<file path="config.mk">
export PLATFORM = ihp-sg13g2
export DESIGN_NAME = instr_fetch_unit_flat
export DESIGN_NICKNAME = d
export VERILOG_FILES = /design/src/rtl/fetch_pkg.sv /design/src/rtl/instr_fetch_unit_if.sv /design/src/rtl/instr_fetch_unit_fifo.sv /design/src/rtl/instr_fetch_unit.sv /design/src/flat_wrapper.sv
export SDC_FILE = /design/constraint.sdc
export NUM_CORES = 1
export LEC_CHECK = 0
export BUFFER_PORTS_ARGS = -buffer_cell sg13g2_buf_2
export CAP_MARGIN = 20
export CORE_ASPECT_RATIO = 0.5
export CORE_UTILIZATION = 40
export DETAILED_ROUTE_END_ITERATION = 12
export PLACE_DENSITY = 0.63
export SYNTH_ARGS = -nofsm -noshare
export SYNTH_HDL_FRONTEND = slang
export SYNTH_HIERARCHICAL = 1
export SYNTH_SLANG_ARGS = --single-unit
</file>
<file path="constraint.sdc">
create_clock -name clk -period 2.1 [get_ports clk]
set_clock_uncertainty 0.2 [all_clocks]
set_input_delay 0.42 -clock clk [delete_from_list [all_inputs] [get_ports clk]]
set_output_delay 0.42 -clock clk [all_outputs]
set_load 0.02 [all_outputs]
</file>
<file path="src/rtl/fetch_pkg.sv">
// Shared constants and the FIFO entry type for the instruction fetch unit.
package fetch_pkg;

  localparam int unsigned     XLEN             = 32;
  localparam logic [XLEN-1:0] PC_STEP          = 32'd4;
  localparam logic [XLEN-1:0] INSTR_NOP        = 32'h0000_0013;
  localparam logic [XLEN-1:0] DEFAULT_RESET_PC = 32'h0000_0000;

  typedef struct packed {
    logic [XLEN-1:0] pc;
    logic [XLEN-1:0] instr;
  } fetch_entry_t;

endpackage

</file>
<file path="src/rtl/instr_fetch_unit_if.sv">
// Synchronous instruction-memory bus: the fetch unit is master, the memory is slave.
interface instr_fetch_unit_if;
  import fetch_pkg::*;

  logic [XLEN-1:0] mem_addr;
  logic [XLEN-1:0] mem_rdata;
  logic [XLEN-1:0] mem_wdata;
  logic            mem_renable;
  logic [3:0]      mem_mask;

  modport master (
    output mem_addr, mem_wdata, mem_renable, mem_mask,
    input  mem_rdata
  );

  modport slave (
    input  mem_addr, mem_wdata, mem_renable, mem_mask,
    output mem_rdata
  );

endinterface

</file>
<file path="src/rtl/instr_fetch_unit_fifo.sv">
// Small synchronous FIFO of fetched {pc, instr} entries; flush beats push, pop is
// a no-op against a simultaneous flush since the whole buffer is discarded.
module fetch_fifo
  import fetch_pkg::*;
#(
  parameter int unsigned DEPTH = 2
) (
  input  logic                     clk,
  input  logic                     reset,
  input  logic                     push,
  input  fetch_entry_t             push_entry,
  input  logic                     pop,
  input  logic                     flush,
  output fetch_entry_t             head,
  output logic [$clog2(DEPTH):0]   count
);

  localparam int unsigned AW = $clog2(DEPTH);

  fetch_entry_t   mem_q [DEPTH];
  logic [AW:0]    wr_ptr;
  logic [AW:0]    rd_ptr;

  // NOTE: sequential state uses non-blocking assignments so every register
  // samples pre-edge values regardless of statement order.
  always_ff @(posedge clk) begin
    if (reset) begin
      wr_ptr <= '0;
      rd_ptr <= '0;
      // NOTE: the storage is reset too, so instr_data/instr_pc read 0 out of reset.
      for (int unsigned i = 0; i < DEPTH; i++) mem_q[i] <= '0;
    end else if (flush) begin
      wr_ptr <= '0;
      rd_ptr <= '0;
    end else begin
      if (push) begin
        mem_q[wr_ptr[AW-1:0]] <= push_entry;
        wr_ptr                <= wr_ptr + 1'b1;
      end
      if (pop) rd_ptr <= rd_ptr + 1'b1;
    end
  end

  assign count = wr_ptr - rd_ptr;
  assign head  = mem_q[rd_ptr[AW-1:0]];

endmodule

</file>
<file path="src/rtl/instr_fetch_unit.sv">
// Instruction fetch unit: issues word reads, buffers returns, serves decode, handles redirects.
// Optional misaligned-redirect trap enabled by defining FETCH_MISALIGN_TRAP_EN.
module instr_fetch_unit
  import fetch_pkg::*;
#(
  parameter logic [XLEN-1:0] RESET_PC   = DEFAULT_RESET_PC,
  parameter int unsigned     FIFO_DEPTH = 2
) (
  input  logic                clk,
  input  logic                reset,
  instr_fetch_unit_if.master  mem,
  output logic                instr_valid,
  input  logic                instr_ready,
  output logic [XLEN-1:0]     instr_data,
  output logic [XLEN-1:0]     instr_pc,
  input  logic                redirect_valid,
  input  logic [XLEN-1:0]     redirect_pc
`ifdef FETCH_MISALIGN_TRAP_EN
  ,
  output logic                fetch_misalign
`endif
);

  localparam int unsigned AW = $clog2(FIFO_DEPTH);
  localparam int unsigned OW = AW + 2;

  logic [XLEN-1:0] fetch_pc;
  logic [XLEN-1:0] req_pc;
  logic [XLEN-1:0] target_pc;
  logic [XLEN-1:0] issue_addr;
  logic            inflight;
  logic            halted;
  logic            bad_redirect;
  logic            pop;
  logic            push;
  logic            issue;
  logic [AW:0]     count;
  logic [OW-1:0]   occupancy;
  fetch_entry_t    head;
  fetch_entry_t    resp;

  assign target_pc = {redirect_pc[XLEN-1:2], 2'b00};

`ifdef FETCH_MISALIGN_TRAP_EN
  assign bad_redirect = redirect_valid && (redirect_pc[1:0] != 2'b00);

  // Sticky until the next redirect; only an aligned redirect resumes fetch.
  always_ff @(posedge clk) begin
    if (reset)               halted <= 1'b0;
    else if (redirect_valid) halted <= bad_redirect;
  end

  assign fetch_misalign = halted;
`else
  logic unused_low_bits;
  assign unused_low_bits = ^redirect_pc[1:0];
  assign bad_redirect    = 1'b0;
  assign halted          = 1'b0;
`endif

  assign pop  = instr_valid && instr_ready;
  assign push = inflight && !redirect_valid;

  // Slots committed after this cycle; pop cannot exceed count, so no underflow.
  assign occupancy = OW'(count) + OW'(inflight) - OW'(pop);

  // NOTE: every output of this block gets a default first, so no latch is inferred.
  always_comb begin
    issue = 1'b0;
    if (!reset) begin
      if (redirect_valid) issue = !bad_redirect;
      else                issue = !halted && (occupancy < OW'(FIFO_DEPTH));
    end
  end

  always_comb begin
    issue_addr = fetch_pc;
    if (reset)                        issue_addr = RESET_PC;
    else if (redirect_valid && issue) issue_addr = target_pc;
  end

  assign mem.mem_renable = issue;
  assign mem.mem_addr    = issue_addr;
  assign mem.mem_wdata   = '0;
  assign mem.mem_mask    = 4'b0000;

  always_ff @(posedge clk) begin
    if (reset) begin
      fetch_pc <= RESET_PC;
      req_pc   <= RESET_PC;
      inflight <= 1'b0;
    end else begin
      inflight <= issue;
      if (issue) begin
        req_pc   <= issue_addr;
        fetch_pc <= issue_addr + PC_STEP;
      end
    end
  end

  assign resp.pc    = req_pc;
  assign resp.instr = mem.mem_rdata;

  fetch_fifo #(.DEPTH(FIFO_DEPTH)) u_fifo (
    .clk        (clk),
    .reset      (reset),
    .push       (push),
    .push_entry (resp),
    .pop        (pop),
    .flush      (redirect_valid),
    .head       (head),
    .count      (count)
  );

  assign instr_valid = (count != '0);
  assign instr_data  = head.instr;
  assign instr_pc    = head.pc;

endmodule
</file>
<file path="src/flat_wrapper.sv">
// flat-port wrapper written by rule: the top's interface ports become plain ports
module instr_fetch_unit_flat import fetch_pkg::*;
#(
  parameter logic [XLEN-1:0] RESET_PC   = DEFAULT_RESET_PC,
  parameter int unsigned     FIFO_DEPTH = 2
)
  (clk, reset, instr_valid, instr_ready, instr_data, instr_pc, redirect_valid, redirect_pc, mem_mem_addr, mem_mem_wdata, mem_mem_renable, mem_mem_mask, mem_mem_rdata);
  instr_fetch_unit_if mem_i ();
  input  logic clk;
  input  logic reset;
  output logic instr_valid;
  input  logic instr_ready;
  output logic [XLEN-1:0] instr_data;
  output logic [XLEN-1:0] instr_pc;
  input  logic redirect_valid;
  input  logic [XLEN-1:0] redirect_pc;
  output wire logic [$bits(mem_i.mem_addr)-1:0] mem_mem_addr;
  output wire logic [$bits(mem_i.mem_wdata)-1:0] mem_mem_wdata;
  output wire logic [$bits(mem_i.mem_renable)-1:0] mem_mem_renable;
  output wire logic [$bits(mem_i.mem_mask)-1:0] mem_mem_mask;
  input wire logic [$bits(mem_i.mem_rdata)-1:0] mem_mem_rdata;
  assign mem_mem_addr = mem_i.mem_addr;
  assign mem_mem_wdata = mem_i.mem_wdata;
  assign mem_mem_renable = mem_i.mem_renable;
  assign mem_mem_mask = mem_i.mem_mask;
  assign mem_i.mem_rdata = mem_mem_rdata;
  instr_fetch_unit #(.RESET_PC(RESET_PC), .FIFO_DEPTH(FIFO_DEPTH)) u_core (.clk(clk), .reset(reset), .mem(mem_i), .instr_valid(instr_valid), .instr_ready(instr_ready), .instr_data(instr_data), .instr_pc(instr_pc), .redirect_valid(redirect_valid), .redirect_pc(redirect_pc));
endmodule
</file>
* Word level (Yosys, flattened, before mapping)
Memories as Yosys holds them, arrays and structs flattened. A register that Yosys moved wholly into a read port is not among the register bits.
Cells that the tools add are included.
** Cells by class
- Add/subtract/negate cells :: 6
- $mul :: 0
- Div/mod/pow operators :: 0
- Order comparisons :: 1
- Equal/unequal tests :: 0
- Shift operators :: 0
- Mux-type cells :: 15
- Bitwise gates (word level) :: 0
- Reductions and logical operators :: 7
** Operator list (number)
- two-way mux 32 bit :: 2
- two-way mux 64 bit :: 1
- OR reduction 64 bit :: 1
- adder 32 x 3 -> 32 bit (second input constant) :: 1
- two-way mux 1 bit :: 12
- adder 2 x 1 -> 2 bit (second input constant) :: 2
- adder 2 x 1 -> 3 bit :: 1
- logical AND 1 bit :: 3
- < comparator 3 x 2 -> 1 bit (second input constant) :: 1
- subtractor 3 x 1 -> 3 bit :: 1
- nonzero test 2 bit :: 1
- OR reduction 2 bit :: 1
- subtractor 2 bit :: 1
- zero test 1 bit :: 1
** Storage, ports and cells
- Flip-flop bits (word level) :: 69
- Bits in latches :: 0
- Bits in writable memories :: 128
- Memory bits (read-only) :: 0
- Input port bits :: 68
- Output and inout port bits :: 134
- Word-level logic and storage cells :: 35
- Memories kept :: 1
** Memories
- u_core.u_fifo.mem_q :: words 2, bits a word 64, rd ports 1, clocked after memory_dff 1, wr ports 2, line instr_fetch_unit_fifo.sv:20 : fetch_entry_t mem_q [DEPTH];

* Logic depth before layout (Yosys ltp)
Gate-level depths: netlist of run 1.
- Depth after elaboration :: 11
- Gate-level depth with buffers :: 12
- Gate-level depth less buffers :: 8

* Hierarchy
The synthesis of run 1 kept the hierarchy.
** Modules (own cells, without submodules)
- fetch_fifo :: times used 1, cells each 581, area each 12757.0 µm², sequential area each 6515.5 µm²
- instr_fetch_unit :: times used 1, cells each 534, area each 7513.4 µm², sequential area each 3086.3 µm²

* Least setup slack after synthesis of run 1
Ideal clock, no wire load.
- Path type :: input to register
- Start :: input port redirect_valid
- End :: memory u_core/u_fifo/mem_q[0][10] (netlist bit)
- Arrival time :: 1.772 ns
- Setup slack :: 0.006 ns
- Cell stages on the path :: 12
- Buffers on the path :: 8
- Cells stage by stage :: buf_16 > buf_8 > buf_4 > buf_1 > buf_1 > buf_1 > nor2b_1 > inv_1 > nor3_2 > buf_8 > buf_8 > mux2_1
** RTL lines
- start: declaration :: line flat_wrapper.sv:15 : input logic redirect_valid;
- end: declaration :: line instr_fetch_unit_fifo.sv:20

* Worst setup path in the final report of run 1
- Start :: input port redirect_valid
- End :: output port mem_mem_addr[30]
** Between the ends
- Cells in the longest elaborated chain, start to end :: 5
** RTL lines
- two-way mux 1 bit :: line instr_fetch_unit.sv:71 : if (redirect_valid) issue = !bad_redirect;
- two-way mux 1 bit :: line instr_fetch_unit.sv:70 : if (!reset) begin
- logical AND 1 bit (*) :: line instr_fetch_unit.sv:79 : else if (redirect_valid && issue) issue_addr = target_pc;
- two-way mux 32 bit (*) :: line instr_fetch_unit.sv:79
- two-way mux 32 bit (*) :: line instr_fetch_unit.sv:78 : if (reset) issue_addr = RESET_PC;
- end: declaration :: line flat_wrapper.sv:17 : output wire logic [$bits(mem_i.mem_addr)-1:0] mem_mem_addr;
Mark *: on every way between the ends. The rest lies on a longest branch, timed or not.

==> qor.csv, run 1 <==
metric,value,unit
drv_fanout,1,
io_pins,202,
syn_area,20300,µm²
clock_sinks,196,
synth_warnings,5,
setup_viol,0,
dpl_cell_area,23700,µm²
layout-drive-gt1-share,16.9,%
htreeDepth,5,
max-slew-margin-rel,90.1,%
avgSynthCellArea,18.2,µm²
detail-route-antenna-nets,0,
ys_seq_area_share,47.4,%
maxSlewViolCount,0,
pwr-share-clk,44.7,%
dp_hpwl,32700,µm
design_area,25900,µm²
grt_pass1_wl,63500,µm
place.gp.congestion,0.522,
intPower,8.84,mW
cp_data_required_time,1.48,ns
initial_core_util,41.2,%
nets,1692,
cts_tree,built,
hold_path.class,reg2reg,
power.share.combinational,6.1,%
routed_wirelength,41200,µm
final_cell_mix,"mux2_1 (206), nor2b_1 (198), dfrbpq_1 (196), tiehi (196), buf_2 (189)",
ys_seq_elements,196,
power,10.6,mW
outcome,"complete, but fails checks",
drtPass1Iterations,5,
hold_slack,0.0806,ns
diodes,0,
wl_per_cell,25.3,µm
die_y,194,µm
die-area,68600,µm²
clkTransAtPathRegs,0.02,ns
hold_viol_final,0,
clockRootBuffer,buf_16,
setup_slack,0.129,ns
finalCriticalPeriod,1.97,ns
violations,max-fanout violations,
rsz0062_at_grt,no,
cp.arrival,1.35,ns
cts_buffers,49,
switching_share,16.5,%
antenna_found_initial,0,
final_common_cell,mux2_1,
dpl_worst_slack,-0.0978,ns
start_kind,primary input,
grt_pass1_vias,9320,
fin_setup_tns,0,ns
tap_cells,0,
clockBufferDepth,3,
grt_max_degree,17,
yosys.area.top_type,dfrbpq_1,
io_buffers,163,
rows,41,
fillers,2716,
power_frac_seq,49.3,%
drc,0,
worst_pin_slew,0.249,ns
dieWidth,353,µm
gr-total-overflow,0,
area_growth,27.9,%
drtIter0Drc,403,
via_per_inst,5.30,
ys_types,36,
grt.total_usage,7.89,%
synth_top_area_share,47.4,%
cp_max_fo,8,
max_cap_violations,0,
syn_inst,1115,
path_class,in2out,
num_vias,8621,
fin_crit_sh,93.8,%
cp-end-kind,output pin,
ys_top_cells_by_area,"dfrbpq_1 (47%), mux2_1 (18%), nor2b_1 (8.9%), nand2_1 (3.5%), a21oi_1 (3.4%)",
fmax,507,MHz
switchingPower,1.74,mW
design.core.area,49200,µm²
p_leak,1630,nW
vdd_drop_max,0.00652,V
insertion_delay,0.30,ns
p_per_area,408,nW/µm²
-- sequential cells by signal (all words and copies together) (netlist names), named ones only --
name                  flops
u_core/req_pc            32
u_core/fetch_pc          30
u_core/u_fifo/rd_ptr      2
u_core/u_fifo/wr_ptr      2
u_core/u_fifo/mem_q     128
u_core/inflight           1
-- logic make-up after synthesis --
family | synth area share, %
buffers and inverters | 7.65
multiplexers | 18.8
XOR/XNOR | 2.65
AO/OA/AOI/OAI | 5.28
flip-flops | 47.4
AND/OR/NAND/NOR | 18.1
other | 0.107
-- power groups by stage --
| stage | logic, mW | clock network (mW) | registers, mW |
|---|---|---|---|
| floorplan | 0.450 | 0 | 5.23 |
| global placement | 0.621 | 0 | 5.25 |
| detailed placement | 0.632 | 0 | 5.25 |
| CTS | 0.635 | 4.79 | 5.21 |
| global route | 0.706 | 4.95 | 5.22 |
| finish | 0.640 | 4.73 | 5.21 |
-- metal layers --
| layer | GRT usage, % | up-vias | wire (µm) |
|---|---|---|---|
| Metal5 | 0 | - | 4 |
| Metal4 | 0.142 | 4 | 829 |
| Metal3 | 12.4 | 159 | 17500 |
| Metal2 | 20.0 | 3790 | 22900 |
| Metal1 | - | 4668 | - |
-- Yosys cell counts --
master and number:
tielo 1, buf_1 84, buf_4 3, mux2_1 206
buf_16 9, a21o_1 5, xnor2_1 27, a22oi_1 2
nand2_1 97, nor3_1 19, buf_2 17, nor2_1 28
mux2_2 4, a221oi_1 5, nand3b_1 9, xor2_1 10
buf_8 11, nand3_1 21, nor2b_1 198, inv_1 14
nand2b_1 11, a21oi_1 75, nand2_2 1, nor2_2 1
and2_1 12, a21oi_2 1, o21ai_1 24, nand4_1 5
dfrbpq_1 196, and4_1 2, or3_1 1, nor4_1 9
tiehi 2, nor4_2 1, or2_1 3, nor3_2 1
-- cell type report --
| cell class | count | area (µm²) | area share (%) |
|---|---|---|---|
| sequential | 196 | 9600 | 37.0 |
| multi-input combinational | 778 | 9100 | 35.1 |
| timing repair buffer | 353 | 3220 | 12.4 |
| clock buffer | 49 | 2220 | 8.57 |
| tie | 232 | 1680 | 6.49 |
| inverter | 14 | 76.2 | 0.294 |
| clock inverter | 4 | 21.8 | 0.0840 |
-- critical path: stages --
cell and delay, ns:
buf_2 0.13, buf_8 0.11, buf_2 0.12, buf_1 0.15, nand2_1 0.08, o21ai_1 0.05, nand2_1 0.08, inv_1 0.09
buf_2 0.12
-- through the flow --
| step | util, % | instances |
|---|---|---|
| global route | 52.7 | 1626 |
| finish | 52.7 | 1626 |
| global placement | 48.1 | 1571 |
| CTS | 52.6 | 1626 |
| floorplan | - | 1344 |
| detailed placement | 48.1 | 1571 |
-- timing repair --
| action | 4_1_cts | 5_1_grt |
|---|---|---|
| cloned | 0 | 0 |
| pin swaps | 1 | 1 |
| endpoints found under the setup margin | 1 | 1 |
| setup buffers | 2 | 0 |
| resized for setup | 0 | 2 |
| hold buffers | 0 | 0 |
-- final timing paths --
path,startpoint,end,slack (ns),depth (start not counted)
setup reg to reg,u_core/u_fifo/rd_ptr[0],u_core/fetch_pc[11],0.20,9
hold reg to reg,u_core/req_pc[1],u_core/req_pc[1],0.08,1
setup / recovery,redirect_valid,mem_mem_addr[30],0.13,9
hold / removal,u_core/req_pc[1],u_core/req_pc[1],0.08,1
(Power assumes the default switching activity.)
==> run 2, diff against run 1 <==
Settings changed: ABC_AREA set to 1, PLACE_DENSITY 0.63 to 0.64.
==> run 2 against run 1 <==
Effect of this change: combinational power fell by 18%; count of clock-buffer cells in the layout stayed put; first-iteration DRC count is 35% higher; non-clock buffer count increased by 54; register-to-register slack worse by 0.66 ns; flip-flop and latch count did not move; the run ends with max-fanout violations, negative setup slack unresolved; area after synthesis down 12%; worst hold slack better by 0.0067 ns; critical endpoint is now u_core/fetch_pc[30]; largest power group unchanged; worst setup slack worse by 0.64 ns; power decreased by 1.2%; core utilization increased by 3.2 points; routed wire length down 1.4%.
==> qor.csv, run 2 <==
metric,value,unit,change
outcome,"complete, but fails checks",,unchanged
violations,"max-fanout violations, negative setup slack",,was max-fanout violations
clockRootBuffer,buf_16,,unchanged
area_growth,37.3,%,was 27.9%
cp-end-kind,flop,,was output pin
fmax,383,MHz,was 507 MHz
final_cell_mix,"nand2_1 (324), dfrbpq_1 (196), tiehi (196), buf_2 (192), buf_1 (184)",,"was mux2_1 (206), nor2b_1 (198), dfrbpq_1 (196), tiehi (196), buf_2 (189)"
design.core.area,44000,µm²,was 49200 µm²
worst_pin_slew,0.321,ns,was 0.249 ns
final_common_cell,nand2_1,,was mux2_1
dieWidth,334,µm,was 353 µm
rows,39,,was 41
synth_top_area_share,53.6,%,was 47.4%
detail-route-antenna-nets,0,,unchanged
setup_viol,16,,was 0
startpoint,redirect_valid,,unchanged
cp_max_fo,6,,was 8
vdd_drop_max,0.0103,V,was 0.00652 V
diodes,0,,unchanged
io_pins,202,,unchanged
holdPathStages,2,,was 1
avgSynthCellArea,15.9,µm²,was 18.2 µm²
insertion_delay,0.29,ns,was 0.30 ns
setup_slack,-0.511,ns,was 0.129 ns
drtIter0Drc,543,,was 403
wl_per_cell,23.8,µm,was 25.3 µm
worstReg2RegEnd,u_core/fetch_pc[30],,was u_core/fetch_pc[11]
routed_wirelength,40600,µm,was 41200 µm
drc,0,,unchanged
worstReg2RegStart,u_core/fetch_pc[4],,was u_core/u_fifo/rd_ptr[0]
hold_viol_final,0,,unchanged
via_per_inst,5.22,,was 5.30
pwr-share-clk,45.4,%,was 44.7%
fillers,2421,,was 2716
antenna_found_initial,0,,unchanged
io_buffers,163,,unchanged
yosys.area.top_type,dfrbpq_1,,unchanged
clock_sinks,196,,unchanged
switching_share,16.4,%,was 16.5%
maxSlewViolCount,0,,unchanged
path_class,in2reg,,was in2out
rrSetupSlack,-0.46,ns,was 0.20 ns
htreeDepth,5,,unchanged
ys_types,30,,was 36
synth.most_common_cell,nand2_1,,was mux2_1
cp_data_required_time,2.07,ns,was 1.48 ns
p_per_area,425,nW/µm²,was 408 nW/µm²
die-area,61700,µm²,was 68600 µm²
tap_cells,0,,unchanged
intPower,8.74,mW,was 8.84 mW
multiInputGateArea,6820,µm²,was 9100 µm²
clockBufferDepth,3,,unchanged
largest-register,u_core/u_fifo/mem_q,,unchanged
seq_area,9600,µm²,unchanged
power,10.5,mW,was 10.6 mW
synthTopCellsByCount,"nand2_1 (330), dfrbpq_1 (196), nand3_1 (154)",,"was mux2_1 (206), nor2b_1 (198), dfrbpq_1 (196)"
switchingPower,1.71,mW,was 1.74 mW
drtPass1Iterations,5,,unchanged
synth_warnings,5,,unchanged
ys_top_cells_by_area,"dfrbpq_1 (54%), nand2_1 (13%), nand3_1 (7.8%), mux2_1 (6.6%), o21ai_1 (4.2%)",,"was dfrbpq_1 (47%), mux2_1 (18%), nor2b_1 (8.9%), nand2_1 (3.5%), a21oi_1 (3.4%)"
p_leak,1370,nW,was 1630 nW
grt.total_usage,8.70,%,was 7.89%
cts_buffers,49,,unchanged
finalCriticalPeriod,2.61,ns,was 1.97 ns
dp_hpwl,30900,µm,was 32700 µm
num_vias,8916,,was 8621
rsz0062_at_grt,yes,,was no
hold_slack,0.0873,ns,was 0.0806 ns
syn_area,17900,µm²,was 20300 µm²
cp.arrival,2.58,ns,was 1.35 ns
power.share.combinational,5.0,%,was 6.1%
largest_reg_flops,128,,unchanged
ys_seq_elements,196,,unchanged
start_kind,primary input,,unchanged
max_cap_violations,0,,unchanged
power_frac_seq,49.6,%,was 49.3%
fin_crit_sh,124,%,was 93.8%
grt_max_degree,17,,unchanged
layout-drive-gt1-share,18.7,%,was 16.9%
cts_tree,built,,unchanged
syn_inst,1125,,was 1115
ys_seq_area_share,53.6,%,was 47.4%
gr-total-overflow,0,,unchanged
place.gp.congestion,0.519,,was 0.522
grt_pass1_wl,63400,µm,was 63500 µm
max-slew-margin-rel,87.2,%,was 90.1%
hold_path.class,reg2reg,,unchanged
initial_core_util,40.7,%,was 41.2%
synth_ff_type,dfrbpq_1,,unchanged
clkTransAtPathRegs,0.02,ns,about the same
r2r_cells,19,,was 9
final_util,55.8,%,was 52.7%
drv_fanout,1,,unchanged
largestRegisters,"u_core/u_fifo/mem_q (128), u_core/req_pc (32), u_core/fetch_pc (30)",,unchanged
grt_pass1_vias,9365,,was 9320
nets,1775,,was 1692
die_y,185,µm,was 194 µm
cp-endpoint,u_core/fetch_pc[30],,was mem_mem_addr[30]
run 2: cell count changes after synthesis, moves of 11 or more:
cell     delta
inv_1      +66
xnor2_1    -23
nand3_1   +133
and2_1     -11
mux2_1    -141
buf_1      -20
o21ai_1    +59
nor2b_1   -197
nand2_1   +233
a21oi_1    -53
run 2: logic make-up (layout without fill, tap and decap cells):
group / count (synthesis) / in the layout / share of synthesized area [%]
and+or+nand+nor: 561 / 561 / 25.2
DFF: 196 / 196 / 53.6
buffers and inverters: 188 / 543 / 8.56
AOI/OAI and AO/OA: 107 / 107 / 5.46
muxes: 65 / 65 / 6.59
xor gates and xnor gates: 5 / 5 / 0.405
other: 3 / 232 / 0.122
run 2: layout make-up:
class / count / share of cell area (%)
sequential: 196 / 39.1
multi-input combinational: 738 / 27.7
timing repair buffer: 407 / 15.2
clock buffer: 49 / 9.04
tie: 232 / 6.85
inverter: 83 / 2.04
clock inverter: 4 / 0.0886
run 2: routing by layer:
layer / wire length, µm / up-vias / GRT usage [%]
Metal1: - / 4718 / -
Metal2: 22600 / 3979 / 22.4
Metal3: 16700 / 219 / 13.1
Metal4: 1300 / 0 / 0.403
Metal5: 0 / - / 0
run 2: what timing repair did:
action / in CTS / in global routing
setup endpoints to repair: 20 / 35
setup buffers: 61 / 11
cloned: 0 / 0
pin swaps: 14 / 19
hold buffers: 0 / 0
resized for setup: 27 / 29
run 2: worst min path at each step:
stage,start,to
floorplan,u_core/fetch_pc[28],u_core/fetch_pc[28]
global placement,u_core/u_fifo/mem_q[1][20],u_core/u_fifo/mem_q[1][20]
detailed placement,u_core/u_fifo/mem_q[0][53],u_core/u_fifo/mem_q[0][53]
CTS,mem_mem_rdata[27],u_core/u_fifo/mem_q[1][27]
global route,mem_mem_rdata[13],u_core/u_fifo/mem_q[0][13]
finish,u_core/u_fifo/mem_q[0][62],u_core/u_fifo/mem_q[0][62]
run 2: critical path, stage by stage:
cell     delay, ns
buf_16        0.06
inv_8         0.02
nor2_2        0.09
nand2_2       0.06
nand2_2       0.04
nand3_1       0.09
buf_4         0.10
nor3_2        0.10
nand4_1       0.11
buf_2         0.11
nor3_2        0.09
nand4_1       0.17
nor3_2        0.13
nand4_1       0.18
nor3_2        0.13
nand4_1       0.17
nor3_2        0.16
buf_1         0.11
nand3_1       0.07
nand2_1       0.05
nand3_1       0.08
nand2_1       0.04
run 2: through the flow:
stage | std cells | instance area, µm² | TNS (ns) | setup slack [ns]
floorplan | 1354 | 19600 | -6.43 | -0.713
global placement | 1613 | 21800 | -7.85 | -0.728
detailed placement | 1613 | 21800 | -10.09 | -0.816
CTS | 1727 | 24600 | -4.36 | -0.387
global route | 1709 | 24600 | -7.59 | -0.701
finish | 1709 | 24600 | -4.93 | -0.511
run 2: power by group through the flow:
stage	registers (mW)	logic (mW)	clock network [mW]
floorplan	5.21	0.293	0
global placement	5.22	0.472	0
detailed placement	5.22	0.478	0
CTS	5.19	0.503	4.78
global route	5.19	0.574	4.95
finish	5.19	0.522	4.74
